## src/rtl/ro_freq_counter.sv

```systemverilog
// ro_freq_counter
// -----------------------------------------------------------------------------
// Ring-oscillator frequency counter. One of NUM_CH asynchronous oscillator
// outputs is selected, synchronised into the wishbone clock domain, and its
// rising edges are counted over a programmable gate window.
//
// A measurement runs as follows:
//   - the oscillators are enabled (ro_start);
//   - the block waits SETTLE_CYC cycles for them to settle;
//   - rising edges are counted for win_len cycles;
//   - the saturating result is published on count/overflow with a one-cycle
//     done pulse.
//
// The selected raw oscillator is also forwarded combinationally to ro_obs so
// it can be routed to a pad and watched on a scope.
//
// Usage limit: the oscillator frequency must be below f(wb_clk_i)/2. Faster
// inputs alias through the synchroniser. This is not detected.
//
// Build option:
//   RO_FREQ_CONTINUOUS_EN - when defined, the block re-arms after every
//   window. It skips the settle phase, keeps ro_start high and reuses the
//   latched channel and window, pulsing done every win_q+1 cycles until
//   abort. When undefined, each start produces a single measurement.
//
// Ports:
//   wb_clk_i   sole clock
//   wb_rst_ni  asynchronous active-low reset
//   ro_in      raw oscillator outputs (asynchronous)
//   ch_sel     channel to measure, sampled when start is accepted
//   win_len    gate window length in wb_clk_i cycles, sampled on start
//   start      measurement request (pulse or level)
//   abort      cancel a measurement in progress
//   ro_start   oscillator enable, fans out to every oscillator
//   ro_obs     raw ro_in[ch_q] for pad observation
//   busy       measurement in progress
//   done       one-cycle pulse, count/overflow just updated
//   count      edges counted in the last completed window (saturating)
//   overflow   count saturated during the last completed window
//   sel_err    last accepted ch_sel was out of range (channel 0 was used)
// -----------------------------------------------------------------------------
module ro_freq_counter #(
  parameter int unsigned NUM_CH     = 10,
  parameter int unsigned CNT_W      = 24,
  parameter int unsigned WIN_W      = 20,
  parameter int unsigned SETTLE_CYC = 16,
  parameter int unsigned SEL_W      = $clog2(NUM_CH)
) (
  input  logic              wb_clk_i,
  input  logic              wb_rst_ni,
  input  logic [NUM_CH-1:0] ro_in,
  input  logic [SEL_W-1:0]  ch_sel,
  input  logic [WIN_W-1:0]  win_len,
  input  logic              start,
  input  logic              abort,
  output logic              ro_start,
  output logic              ro_obs,
  output logic              busy,
  output logic              done,
  output logic [CNT_W-1:0]  count,
  output logic              overflow,
  output logic              sel_err
);

  // The cycle counter is shared between the settle and measure phases, so it
  // must be wide enough for whichever of the two is longer.
  localparam int unsigned SET_W = $clog2(SETTLE_CYC + 1);
  localparam int unsigned CYC_W = (WIN_W > SET_W) ? WIN_W : SET_W;

  localparam logic [CYC_W-1:0] CycOne     = CYC_W'(1);
  localparam logic [CYC_W-1:0] SettleLast = CYC_W'(SETTLE_CYC - 1);
  localparam logic [CNT_W-1:0] CntOne     = CNT_W'(1);
  localparam logic [CNT_W-1:0] CntMax     = {CNT_W{1'b1}};
  localparam logic [SEL_W:0]   NumChW     = (SEL_W + 1)'(NUM_CH);

  typedef enum logic [1:0] {
    StIdle,
    StSettle,
    StMeasure,
    StDone
  } state_e;

  state_e            state_q, state_d;
  logic [SEL_W-1:0]  ch_q, ch_d;
  logic [WIN_W-1:0]  win_q, win_d;
  logic [CYC_W-1:0]  cyc_q, cyc_d;
  logic [CNT_W-1:0]  cnt_q, cnt_d;
  logic              ovf_q, ovf_d;
  logic              sel_err_q, sel_err_d;
  logic [CNT_W-1:0]  count_q, count_d;
  logic              overflow_q, overflow_d;
  logic              done_q, done_d;

  // sync_q[0..1] form the two-flop synchroniser, sync_q[2] is the edge
  // detector history flop.
  logic [2:0]        sync_q;
  logic              ro_sel;
  logic              ro_rise;
  logic              running;

  // ch_q is always in range: out-of-range requests are forced to channel 0.
  assign ro_sel  = ro_in[ch_q];
  assign ro_obs  = ro_sel;
  assign ro_rise = sync_q[1] & ~sync_q[2];

  // ---------------------------------------------------------------------------
  // Next-state logic
  // ---------------------------------------------------------------------------
  always_comb begin
    state_d   = state_q;
    ch_d      = ch_q;
    win_d     = win_q;
    cyc_d     = cyc_q;
    cnt_d     = cnt_q;
    ovf_d     = ovf_q;
    sel_err_d = sel_err_q;

    unique case (state_q)
      StIdle: begin
        // abort has priority over a simultaneous start.
        if (start && !abort) begin
          sel_err_d = ({1'b0, ch_sel} >= NumChW);
          ch_d      = sel_err_d ? '0 : ch_sel;
          win_d     = win_len;
          cyc_d     = SettleLast;
          cnt_d     = '0;
          ovf_d     = 1'b0;
          state_d   = StSettle;
        end
      end

      StSettle: begin
        if (abort) begin
          state_d = StIdle;
        end else if (cyc_q == '0) begin
          // A zero-length window skips the measure phase entirely.
          if (win_q == '0) begin
            state_d = StDone;
          end else begin
            state_d = StMeasure;
            cyc_d   = CYC_W'(win_q) - CycOne;
          end
        end else begin
          cyc_d = cyc_q - CycOne;
        end
      end

      StMeasure: begin
        if (abort) begin
          state_d = StIdle;
        end else begin
          if (ro_rise) begin
            if (cnt_q == CntMax) begin
              ovf_d = 1'b1;
            end else begin
              cnt_d = cnt_q + CntOne;
            end
          end
          if (cyc_q == '0) begin
            state_d = StDone;
          end else begin
            cyc_d = cyc_q - CycOne;
          end
        end
      end

      StDone: begin
`ifdef RO_FREQ_CONTINUOUS_EN
        // Re-arm on the same channel/window without settling again.
        if (abort) begin
          state_d = StIdle;
        end else begin
          cnt_d = '0;
          ovf_d = 1'b0;
          if (win_q == '0) begin
            state_d = StDone;
          end else begin
            state_d = StMeasure;
            cyc_d   = CYC_W'(win_q) - CycOne;
          end
        end
`else
        state_d = StIdle;
`endif
      end

      default: begin
        state_d = StIdle;
      end
    endcase
  end

  // ---------------------------------------------------------------------------
  // Result publication: the window result is registered out of the DONE
  // cycle, so done/count/overflow change together one cycle after DONE.
  // ---------------------------------------------------------------------------
  always_comb begin
    count_d    = count_q;
    overflow_d = overflow_q;
    done_d     = 1'b0;
    if (state_q == StDone) begin
      count_d    = cnt_q;
      overflow_d = ovf_q;
      done_d     = 1'b1;
    end
  end

`ifdef RO_FREQ_CONTINUOUS_EN
  assign running = (state_q == StSettle) || (state_q == StMeasure) ||
                   (state_q == StDone);
`else
  assign running = (state_q == StSettle) || (state_q == StMeasure);
`endif

  assign ro_start = running;
  assign busy     = running;
  assign done     = done_q;
  assign count    = count_q;
  assign overflow = overflow_q;
  assign sel_err  = sel_err_q;

  // ---------------------------------------------------------------------------
  // State registers
  // ---------------------------------------------------------------------------
  always_ff @(posedge wb_clk_i or negedge wb_rst_ni) begin
    if (!wb_rst_ni) begin
      state_q    <= StIdle;
      ch_q       <= '0;
      win_q      <= '0;
      cyc_q      <= '0;
      cnt_q      <= '0;
      ovf_q      <= 1'b0;
      sel_err_q  <= 1'b0;
      count_q    <= '0;
      overflow_q <= 1'b0;
      done_q     <= 1'b0;
      sync_q     <= '0;
    end else begin
      state_q    <= state_d;
      ch_q       <= ch_d;
      win_q      <= win_d;
      cyc_q      <= cyc_d;
      cnt_q      <= cnt_d;
      ovf_q      <= ovf_d;
      sel_err_q  <= sel_err_d;
      count_q    <= count_d;
      overflow_q <= overflow_d;
      done_q     <= done_d;
      sync_q     <= {sync_q[1:0], ro_sel};
    end
  end

endmodule

```

## config.mk

```make
export PLATFORM = ihp-sg13g2
export DESIGN_NAME = ro_freq_counter
export DESIGN_NICKNAME = d
export VERILOG_FILES = /design/src/rtl/ro_freq_counter.sv
export SDC_FILE = /design/constraint.sdc
export NUM_CORES = 1
export LEC_CHECK = 0
export BUFFER_PORTS_ARGS = -buffer_cell sg13g2_buf_2
export CAP_MARGIN = 20
export CORE_ASPECT_RATIO = 0.7
export CORE_UTILIZATION = 54
export CTS_BUF_LIST = sg13g2_buf_4
export CTS_CLUSTER_DIAMETER = 50
export CTS_CLUSTER_SIZE = 5
export DETAILED_ROUTE_END_ITERATION = 8
export PLACE_DENSITY = 0.8
export SLEW_MARGIN = 20
export SYNTH_ARGS = -nofsm -noshare
export SYNTH_HDL_FRONTEND = slang
export SYNTH_SLANG_ARGS = --single-unit
```

## constraint.sdc

```tcl
create_clock -name wb_clk_i -period 1.5 [get_ports wb_clk_i]
set_clock_uncertainty 0.15 [all_clocks]
set_input_delay 0.15 -clock wb_clk_i [delete_from_list [all_inputs] [get_ports wb_clk_i]]
set_output_delay 0.15 -clock wb_clk_i [all_outputs]
set_load 0.1 [all_outputs]
```

=== After elaboration in Yosys (flattened, before gate mapping) ===
Cells that the tools add are included.

* Flip-flop bits (word level): 101
* Bits of input ports: 38
* Output and inout bits: 30
* Logic and storage cells: 73

* Add/subtract/negate cells: 3
* Order comparisons: 2
* Equality and inequality tests: 14
* Mux-type cells: 28
* Bitwise operators: 2
* Reductions and logical operators: 13

{| class="wikitable"
|+ Operators by type and width
! kind !! number
|-
| 2-to-1 mux 20 bit || 6
|-
| 2-to-1 mux 24 bit || 4
|-
| case mux 20 bit (3 select lines) || 1
|-
| case mux 24 bit (2 select lines) || 1
|-
| logical NOT 20 bit || 2
|-
| subtractor 20 x 1 -> 20 bit, second input constant || 2
|-
| adder 24 x 1 -> 24 bit, second input constant || 1
|-
| equality test 24 bit, second input constant || 1
|-
| inequality test 2 bit, second input constant || 7
|-
| 2-to-1 mux 2 bit || 5
|-
| AND reduction 5 bit || 2
|-
| inequality test 3 bit, second input constant || 3
|-
| case mux 2 bit (4 select lines) || 1
|-
| 2-to-1 mux 1 bit || 7
|-
| AND reduction 6 bit || 1
|-
| < comparator 4 x 5 -> 1 bit, second input constant || 1
|-
| binary-select mux 1 bit (select 4 bit) || 1
|-
| equality test 2 bit, second input constant || 2
|-
| >= comparator 4 bit, second input constant || 1
|-
| 2-to-1 mux 4 bit || 1
|-
| AND reduction 3 bit || 1
|-
| nonzero test 3 bit || 1
|-
| equality test 2 x 1 -> 1 bit, second input constant || 1
|-
| logical NOT 2 bit || 1
|-
| 8 further kinds || 8
|}

=== Depth between registers and ports, before layout ===
Gate-level depths: netlist of the first run.

* Depth after elaboration: 5
* Depth in mapped cells: 13
* Mapped depth without buffers: 10

=== Worst setup path after synthesis of the first run ===
No wires, ideal clock.

* Kind: register -> register
* Start: register state_q[0]
* End: register cyc_q[19]
* Setup time: 0.117 ns
* Arrival time: 1.442 ns
* Data required time: 1.233 ns
* Path slack: -0.209 ns
* Cell stages (with the launch flop): 12
* Path buffers: 2
* Clock period less this slack: 1.709 ns
* Path through: dfrbpq_1 -> buf_8 -> nor2b_2 -> nor2_2 -> inv_4 -> nand2b_1 -> a221oi_1 -> a21o_1 -> buf_2 -> nand2_2 -> nor4_2 -> a21o_1

* Longest elaborated chain between the ends: 3
* Elaborated cells on any way between the ends: 11
* Those cells by class: eq/ne: 7; mux: 1; reduce/logical: 3

{| class="wikitable"
|+ Ends and longest elaborated chain
! item !! RTL line !! source
|-
| from (decl) || 83 || <nowiki>state_e state_q, state_d;</nowiki>
|-
| from (signal assigned) || 227 || <nowiki>state_q <= StIdle;</nowiki>
|-
| from (signal assigned) || 239 || <nowiki>state_q <= state_d;</nowiki>
|-
| equality test 2 x 1 -> 1 bit (tied with other cells) || 118 || <nowiki>unique case (state_q)</nowiki>
|-
| inequality test 3 bit (no line) (tied with other cells) || -- ||
|-
| AND reduction 6 bit (no line) || -- ||
|-
| to (signal assigned) || 242 || <nowiki>cyc_q <= cyc_d;</nowiki>
|-
| to (decl) || 86 || <nowiki>logic [CYC_W-1:0] cyc_q, cyc_d;</nowiki>
|}

Parallel ways exist; a longest one is shown, timed or not.
A chain may end at the register's enable or synchronous reset.

=== Worst setup path in the final report of the first run ===
* Start: register cnt_q[5]
* End: register cnt_q[11]

* Longest elaborated chain between the ends: 5
* Elaborated cells on any way between the ends: 8
* Those cells by class: add/sub: 1; eq/ne: 2; mux: 4; reduce/logical: 1

{| class="wikitable"
|+ Ends and longest elaborated chain
! item !! RTL line !! source
|-
| from (decl) || 87 || <nowiki>logic [CNT_W-1:0] cnt_q, cnt_d;</nowiki>
|-
| from (signal assigned) || 243 || <nowiki>cnt_q <= cnt_d;</nowiki>
|-
| adder 24 x 1 -> 24 bit || 156 || <nowiki>cnt_d = cnt_q + CntOne;</nowiki>
|-
| 2-to-1 mux 24 bit || 153 || <nowiki>if (cnt_q == CntMax) begin</nowiki>
|-
| 2-to-1 mux 24 bit || 152 || <nowiki>if (ro_rise) begin</nowiki>
|-
| 2-to-1 mux 24 bit || 149 || <nowiki>if (abort) begin</nowiki>
|-
| case mux 24 bit (2 select lines) || 118 ||
|}

Parallel ways exist; a longest one is shown, timed or not. The select of a mux whose other input is x is not followed.

==> results.md, run 1 <==
- Tapcells: 0
- Sequential element share of the synthesized area: 52.0%
- Worst slew margin: 89.4%
- CTS tree: built
- WL Metal2: 10300 um
- CP Class: reg2reg
- CP Data Arrival Time: 1660 ps
- 1st-iter DRT viols: 426
- Multi-input logic area: 4260 um^2
- Vias per std cell: 6.35
- Reg area: 4960 um^2
- Initial Utilization: 56.9%
- Vias in the first global route: 4952
- Maximum vdd drop: 5980 uV
- Fmax: 0.601 GHz
- Area of the mapped netlist: 9510 um^2
- Worst Max-Slew Pin Slew: 266 ps
- R2r endpoint: cnt_q[11]
- Worst EP required: 1500 ps
- Initial antenna violation count: 0
- Final WL: 20900 um
- Hold path depth: 0
- Max cap viols: 0
- Synth area leaders: dfrbpq_1, o21ai_1, mux2_1, nand2_1, nor2_1
- Critical R2R Launch: cnt_q[5]
- Average cell area after synthesis: 17.3 um^2
- # H-tree levels: 4
- CTS clk-pin slew, worst paths: 50 ps
- Worst hold path type: reg2reg
- Final Critical Period: 1660 ps
- Fin crit share: 111%
- Post-Syn Instances: 548
- Status: complete, but fails checks
- Row Count: 28
- Fin worst setup slack: -163 ps
- Most common cell after layout, fill and taps aside: buf_1
- Root Driver: buf_4
- Yosys top cell area share: 52.0%
- Slowest stage delay, CP: 190 ps
- DRC: 0
- Routed len/inst: 26.7 um
- Final ANT Viol Nets: 0
- Metal4 wire length: 837 um
- Design area: 12200 um^2
- Final count of negative-setup-slack endpoints: 41
- Final Hold Viols: 0
- Max-slew violation count: 0
- Post-Place Worst Slack: -191 ps
- Count of different cell masters after synthesis: 38
- Area grow syn2layout: 27.9%
- FF-to-FF setup slack: -160 ps
- CP max FO: 6
- Die X: 194 um
- Share of layout cells above drive strength 1: 23.1%
- GP Congestion: 0.561
- Failing checks: max-fanout violations, negative setup slack
- Num CTS Buffers: 17
- CP endpoint kind: flop
- Overall Global Routing Usage: 9.64%
- Hold Crit Start: sync_q[0]
- Metal3 WL post-DR: 9760 um
- Top FF cell, synth: dfrbpq_1
- Reg2Reg Depth: 10
- I/O pin cnt: 68
- Longest Clk Path Bufs: 2
- Total number of vias: 4984
- Largest net degree at the start of global routing: 17
- Mapped Nets: 586
- CP Launch Type: flop
- Min-Delay Endpoint: sync_q[1]
- Diode count: 0
- Core Region: 16700 um^2
- Die area: 28300 um^2
- Most frequent cells in the layout: buf_1, o21ai_1, dfrbpq_1
- Global route overflow: 0
- RSZ-0062 raised after global routing: yes
- P_leak: 0.379 uW
- Drt pass-1 iters: 5
- Critical path, cell by cell: nand3_1 -> nor3_2 -> nand4_1 -> buf_2 -> or2_1 -> o21ai_1 -> buf_2 -> buf_2 -> o21ai_1 -> o21ai_1
- Post-Place Cell Area: 10800 um^2
- Nets: 814
- Post-synth top area cell: dfrbpq_1
- Port Buf Inserts: 67
- Pwr/cell area: 472 nW/um^2
- Pins over their fanout limit: 1
- Ys Warns: 1
- CTS sink cnt: 101
- Crit-path slowest cell: dfrbpq_1
- Clock latency on the worst-skew pair: 300 ps
- Synth Register Bits: 101
- First-pass GRT wire length: 32000 um
- Final HPWL DP: 15000 um
- Chip Height: 146 um
- Layout fillers: 705
- Final core area utilization: 72.8%
[worst max path at each step]
stage	start	to	slack (ps)	depth (start not counted)
finish	cnt_q[5]	cnt_q[11]	-160	10
global route	cnt_q[2]	cnt_q[11]	-250	10
CTS	cnt_q[0]	cnt_q[12]	-110	10
detailed placement	cnt_q[2]	cnt_q[11]	-190	9
global placement	cnt_q[2]	cnt_q[7]	-110	9
floorplan	state_q[0]	cyc_q[19]	-110	11
[Yosys cell counts, types with 3 or more instances]
master and count:
nand2b_1 13, a21oi_1 27, nor3_1 23, nand3_1 22
inv_1 18, and2_1 8, o21ai_1 96, and4_1 4
nand2_2 3, dfrbpq_1 101, nor2b_1 4, buf_1 22
a21o_1 7, buf_2 11, nor4_1 4, or4_1 4
buf_8 3, and3_1 4, a22oi_1 7, nand2_1 49
xnor2_1 6, nand4_1 7, buf_4 4, nor2_1 34
xor2_1 5, mux2_1 42
[kinds of logic (layout without fill, tap and decap cells)]
family	after synthesis	count (layout)	share of synthesized area [%]
XOR/XNOR	11	11	1.68
AO/OA/AOI/OAI	139	139	13.8
buffers and inverters	60	297	5.31
flip-flops	101	101	52.0
AND/OR/NAND/NOR	193	193	18.4
multiplexers	44	44	8.82
[cell type report]
class / instances / share of cell area, %
clock buffer: 17 / 2.03
sequential: 101 / 40.8
clock inverter: 11 / 0.492
multi-input combinational: 387 / 35.0
timing repair buffer: 249 / 20.7
inverter: 20 / 1.01
[worst max-delay path, delay by kind of cell, from the launching register on]
family                 cells  cell delay, ps
AND/OR/NAND/NOR            4             570
buffers and inverters      3             360
AO/OA/AOI/OAI              3             250
flip-flops                 1             190
[registers in the layout, summed over array words and instances, names as in the netlist]
signal / cells
win_q: 20
cnt_q: 24
done: 1
count: 24
cyc_q: 20
sync_q: 3
state_q: 2
ch_q: 4
ovf_q: 1
overflow: 1
sel_err: 1
[metrics by stage]
stage               hold slack, ps  power, uW  instances  setup TNS, ps
finish                        48.8       5730        785          -3160
detailed placement            37.0       4590        703          -2900
floorplan                     33.6       4380        548          -1850
global placement              33.9       4560        703          -1510
global route                  53.0       5920        785          -6850
CTS                           51.5       5660        768          -1270
[repair_timing]
item / 4_1_cts / 5_1_grt
hold buffers: 29 / 0
pin swaps: 11 / 36
setup endpoints to repair: 48 / 53
hold endpoints to repair: 29 / 0
resized for setup: 21 / 58
setup buffers: 8 / 18
[where the power goes]
part	internal [uW]	switching (uW)
logic	366	414
clock network	437	587
registers	3830	94.4
[layer usage]
metal / GRT usage [%] / part of all wire [%]
Metal5: 0 / 0.13
Metal3: 16.8 / 47
Metal2: 22.0 / 49
Metal4: 0.124 / 4.0
(Power assumes the default switching activity.)
==> run 2, diff against run 1 <==
--- a/config.mk
+++ b/config.mk
@@ -14,6 +14,7 @@
 export CTS_CLUSTER_SIZE = 5
 export DETAILED_ROUTE_END_ITERATION = 8
 export PLACE_DENSITY = 0.8
+export SKIP_LAST_GASP = 1
 export SLEW_MARGIN = 20
 export SYNTH_ARGS = -nofsm -noshare
 export SYNTH_HDL_FRONTEND = slang
==> results.md, run 2 (synthesized netlist as in run 1, its figures left out) <==
- Final WL: 20900 um
- Core Region: 16700 um^2
- Most common cell after layout, fill and taps aside: buf_1
- DRC: 0
- Most frequent cells in the layout: buf_1, o21ai_1, dfrbpq_1
- Metal3 WL post-DR: 9850 um
- Port Buf Inserts: 67
- Nets: 814
- Clock latency on the worst-skew pair: 300 ps
- I/O pin cnt: 68
- P_leak: 0.379 uW
- Die area: 28300 um^2
- Metal4 wire length: 969 um
- CTS clk-pin slew, worst paths: 50 ps
- Final ANT Viol Nets: 0
- CP endpoint kind: flop
- Worst hold path type: reg2reg
- Setup TNS: -3330 ps
- Multi-input logic area: 4260 um^2
- Row Count: 28
- Chip Height: 146 um
- Share of layout cells above drive strength 1: 22.7%
- WL Metal2: 10100 um
- Largest net degree at the start of global routing: 17
- Hold WS: 48.7 ps
- Root Driver: buf_4
- Area grow syn2layout: 27.7%
- Vias per std cell: 6.37
- 1st-iter DRT viols: 431
- Max-slew violation count: 0
- CP Class: reg2reg
- Pwr/cell area: 472 nW/um^2
- Global route overflow: 0
- Final HPWL DP: 15000 um
- Final Hold Viols: 0
- Routed len/inst: 26.7 um
- Reg area: 4960 um^2
- Buf/Inv on CP: 3
- Longest Clk Path Bufs: 2
- Max cap viols: 0
- Post-Place Worst Slack: -191 ps
- Pins over their fanout limit: 1
- Drt pass-1 iters: 4
- Die X: 194 um
- Vias in the first global route: 4952
- Worst EP required: 1500 ps
- # H-tree levels: 4
- Fin crit share: 111%
- Fin worst setup slack: -172 ps
- CTS tree: built
- CP max FO: 6
- CTS sink cnt: 101
- Pwr Total: 5730 uW
- Overall Global Routing Usage: 9.64%
- CP delay by family, top: simple AND/OR/NAND/NOR gates
- Worst slew margin: 89.2%
- Final Critical Period: 1670 ps
- Slowest stage delay, CP: 190 ps
- Total number of vias: 5002
- GP Congestion: 0.561
- Max Used Layer: Metal5
- Initial antenna violation count: 0
- RSZ-0062 raised after global routing: yes
- Final count of negative-setup-slack endpoints: 41
- Status: complete, but fails checks
- Initial Utilization: 56.9%
- Maximum vdd drop: 5970 uV
- Fmax: 0.598 GHz
- Worst Max-Slew Pin Slew: 270 ps
- Diode count: 0
- Layout fillers: 711
- First-pass GRT wire length: 32000 um
- Tapcells: 0
- Critical path, cell by cell: nand3_1 -> nor3_2 -> nand4_1 -> buf_2 -> or2_1 -> o21ai_1 -> buf_2 -> buf_2 -> o21ai_1 -> o21ai_1
- CP Launch Type: flop
- Num CTS Buffers: 17
- Failing checks: max-fanout violations, negative setup slack
- CP Data Arrival Time: 1680 ps
- Crit-path slowest cell: dfrbpq_1
==> run 2: cell count changes in the layout (fill, tap and decap cells not counted) <==
cell / delta
buf_1: +2
buf_2: -1
buf_8: -1
nand2_1: +1
nand2_2: -1
==> run 2: layer usage <==
layer   track usage, %  vias up
Metal4           0.124        2
Metal5               0        -
Metal2            22.0     2323
Metal1               -     2466
Metal3            16.8      211
==> run 2: worst register-to-register path, stage delays in order, from the launching register on <==
cell and delay, ps:
dfrbpq_1 190, nand3_1 140, nor3_2 170, nand4_1 140, buf_2 110, or2_1 120
o21ai_1 120, buf_2 140, buf_2 110, o21ai_1 70, o21ai_1 60
==> run 2: final timing paths <==
check / startpoint / to / slack (ps) / cells after the start
hold / removal: sync_q[0] / sync_q[1] / 50 / 0
setup / recovery: cnt_q[5] / cnt_q[11] / -170 / 10
setup reg to reg: cnt_q[5] / cnt_q[11] / -170 / 10
min in group asynchronous: wb_rst_ni / cyc_q[0] / 340 / 2
max in group asynchronous: wb_rst_ni / cnt_q[11] / 390 / 4
hold reg to reg: sync_q[0] / sync_q[1] / 50 / 0
==> run 2: stage by stage <==
| stage | instance area, um^2 | utilization, % | std cells |
|---|---|---|---|
| 2_1_floorplan | 9610 | - | 548 |
| 3_3_place_gp | 10800 | 64.4 | 703 |
| 3_5_place_dp | 10800 | 64.4 | 703 |
| 4_1_cts | 11700 | 70.0 | 768 |
| 5_1_grt | 12100 | 72.6 | 785 |
| 6_report | 12100 | 72.6 | 785 |
==> run 2: final cells by class <==
class	instances	area share, %
repair buffers	249	20.5
clock buffers	17	2.03
flip-flops and latches	101	40.8
clock inverters	11	0.493
inverters	20	1.02
multi-input cells	387	35.1
==> run 2: what timing repair did <==
| action | CTS | global route |
|---|---|---|
| gates cloned | 0 | 0 |
| resized for setup | 21 | 53 |
| pin swaps | 11 | 33 |
| hold buffers | 29 | 0 |
| hold endpoints to repair | 29 | 0 |
| setup buffers | 8 | 18 |
| setup endpoints to repair | 48 | 53 |
==> run 2: power by group <==
group	internal (uW)	total [uW]	switching, uW
registers	3830	3930	95.1
logic	363	777	415
clock network	437	1020	587
total	4630	5730	1100
==> run 3, diff against run 2 <==
--- a/config.mk
+++ b/config.mk
@@ -8,12 +8,12 @@
 export BUFFER_PORTS_ARGS = -buffer_cell sg13g2_buf_2
 export CAP_MARGIN = 20
 export CORE_ASPECT_RATIO = 0.7
-export CORE_UTILIZATION = 54
-export CTS_BUF_LIST = sg13g2_buf_4
+export CORE_UTILIZATION = 53
+export CTS_BUF_LIST = sg13g2_buf_8 sg13g2_buf_16
 export CTS_CLUSTER_DIAMETER = 50
 export CTS_CLUSTER_SIZE = 5
 export DETAILED_ROUTE_END_ITERATION = 8
-export PLACE_DENSITY = 0.8
+export PLACE_DENSITY = 0.79
 export SKIP_LAST_GASP = 1
 export SLEW_MARGIN = 20
 export SYNTH_ARGS = -nofsm -noshare
==> results.md, run 3 (synthesized netlist as in run 1, its figures left out) <==
- Fin worst setup slack: -106 ps
- Metal3 WL post-DR: 9730 um
- Pins over their fanout limit: 1
- Reg2Reg Depth: 10
- GP Congestion: 0.565
- Drt pass-1 iters: 5
- Failing checks: max-fanout violations, negative setup slack
- Core Region: 17500 um^2
- Longest Clk Path Bufs: 2
- Total number of vias: 5056
- Global route overflow: 0
- Tapcells: 0
- Row Count: 29
- CP Data Arrival Time: 1620 ps
- Fin crit share: 107%
- Die area: 28700 um^2
- CP max FO: 6
- DRC: 0
- Diode count: 0
- 1st-iter DRT viols: 336
- Pwr/cell area: 565 nW/um^2
- Maximum vdd drop: 11100 uV
- I/O pin cnt: 68
- RSZ-0062 raised after global routing: yes
- Final ANT Viol Nets: 0
- P_leak: 0.411 uW
- Clock latency on the worst-skew pair: 290 ps
- Status: complete, but fails checks
- Root Driver: buf_8
- First-pass GRT wire length: 32400 um
- Final Critical Period: 1610 ps
- Die X: 195 um
- Routed len/inst: 27.1 um
- Setup TNS: -2270 ps
- Final non-filler cell total: 794
- Num CTS Buffers: 17
- Worst hold path type: in2async
- CTS tree: built
- Initial antenna violation count: 0
- Nets: 823
- Inst Count DP: 707
- Share of layout cells above drive strength 1: 21.8%
- Most common cell after layout, fill and taps aside: buf_1
- WL Metal2: 10600 um
- Post-Place Worst Slack: -110 ps
- CTS clk-pin slew, worst paths: 30 ps
- Worst EP required: 1520 ps
- Worst Max-Slew Pin Slew: 272 ps
- Vias in the first global route: 4931
- Worst slew margin: 89.1%
- Max cap viols: 0
- Final HPWL DP: 15200 um
- Final count of negative-setup-slack endpoints: 42
- Vias per std cell: 6.37
- Fmax: 0.623 GHz
- CP Launch Type: flop
- Layout fillers: 710
- # H-tree levels: 4
- Area grow syn2layout: 33.3%
- Overall Global Routing Usage: 9.67%
- Initial Utilization: 54.4%
- CP Class: reg2reg
- CP endpoint kind: flop
- Chip Height: 147 um
- Most frequent cells in the layout: buf_1, o21ai_1, dfrbpq_1
- Largest net degree at the start of global routing: 17
- Final WL: 21500 um
- Metal4 wire length: 1140 um
- Max-slew violation count: 0
- CTS sink cnt: 101
- Port Buf Inserts: 67
- Final Hold Viols: 0
==> run 3: cell count changes in the layout (fill, tap and decap cells not counted), moves of 3 or more <==
cell and change:
buf_4 -19, buf_1 +16, buf_16 +16, buf_2 -3, nor3_1 -3, nor3_2 +3
==> run 3: what timing repair did <==
| item | in CTS | in global routing |
|---|---|---|
| setup buffers | 9 | 24 |
| gates resized for setup | 20 | 46 |
| hold endpoints to repair | 27 | 0 |
| setup endpoints to repair | 45 | 58 |
| pin swaps | 15 | 52 |
| hold buffers | 28 | 0 |
==> run 3: worst paths after layout <==
check / slack [ps] / from / end
hold reg to reg: 50 / sync_q[0] / sync_q[1]
min in group wb_clk_i: 50 / sync_q[0] / sync_q[1]
hold / removal: 30 / wb_rst_ni / count[11]
setup reg to reg: -110 / cnt_q[17] / cnt_q[11]
max in group asynchronous: 820 / wb_rst_ni / win_q[2]
setup / recovery: -110 / cnt_q[17] / cnt_q[11]
==> run 3: stage by stage <==
| stage | utilization, % | area (um^2) | total power, uW | hold slack (ps) |
|---|---|---|---|---|
| after global routing | 72.5 | 12700 | 7350 | 22.2 |
| after detailed placement | 61.8 | 10800 | 4600 | 34.2 |
| after global placement | 61.8 | 10800 | 4570 | 35.3 |
| after CTS | 70.1 | 12200 | 7080 | 21.5 |
| after floorplan | - | 9610 | 4380 | 33.6 |
| final | 72.5 | 12700 | 7160 | 30.1 |
==> run 3: layer usage <==
metal   global-route usage (%)  share of wire, %  up-vias
Metal5                       0             0.084        -
Metal4                  0.0788               5.3        5
Metal3                    16.0                45      206
Metal2                    23.5                49     2344
Metal1                       -                 -     2501
==> run 3: worst max-delay path: stages, from the launching register on <==
cell,delay (ps)
dfrbpq_1,180
nand4_1,130
buf_4,120
nor3_2,100
nand3_1,140
or2_1,150
o21ai_1,130
buf_4,170
buf_8,80
o21ai_1,80
o21ai_1,50
==> run 3: layout make-up <==
class                           count  area (um^2)  share of cell area [%]
Sequential cell                   101         4960                    39.1
Multi-Input combinational cell    387         4260                    33.7
Timing Repair Buffer              258         2510                    19.8
Inverter                           20          127                    1.00
Clock buffer                       17          749                    5.91
Clock inverter                     11         59.9                   0.473
==> run 3: report_power, final <==
group,internal [uW],switching [uW]
Combinational,372,423
Sequential,3850,88.1
Clock,1620,804
Total,5840,1320
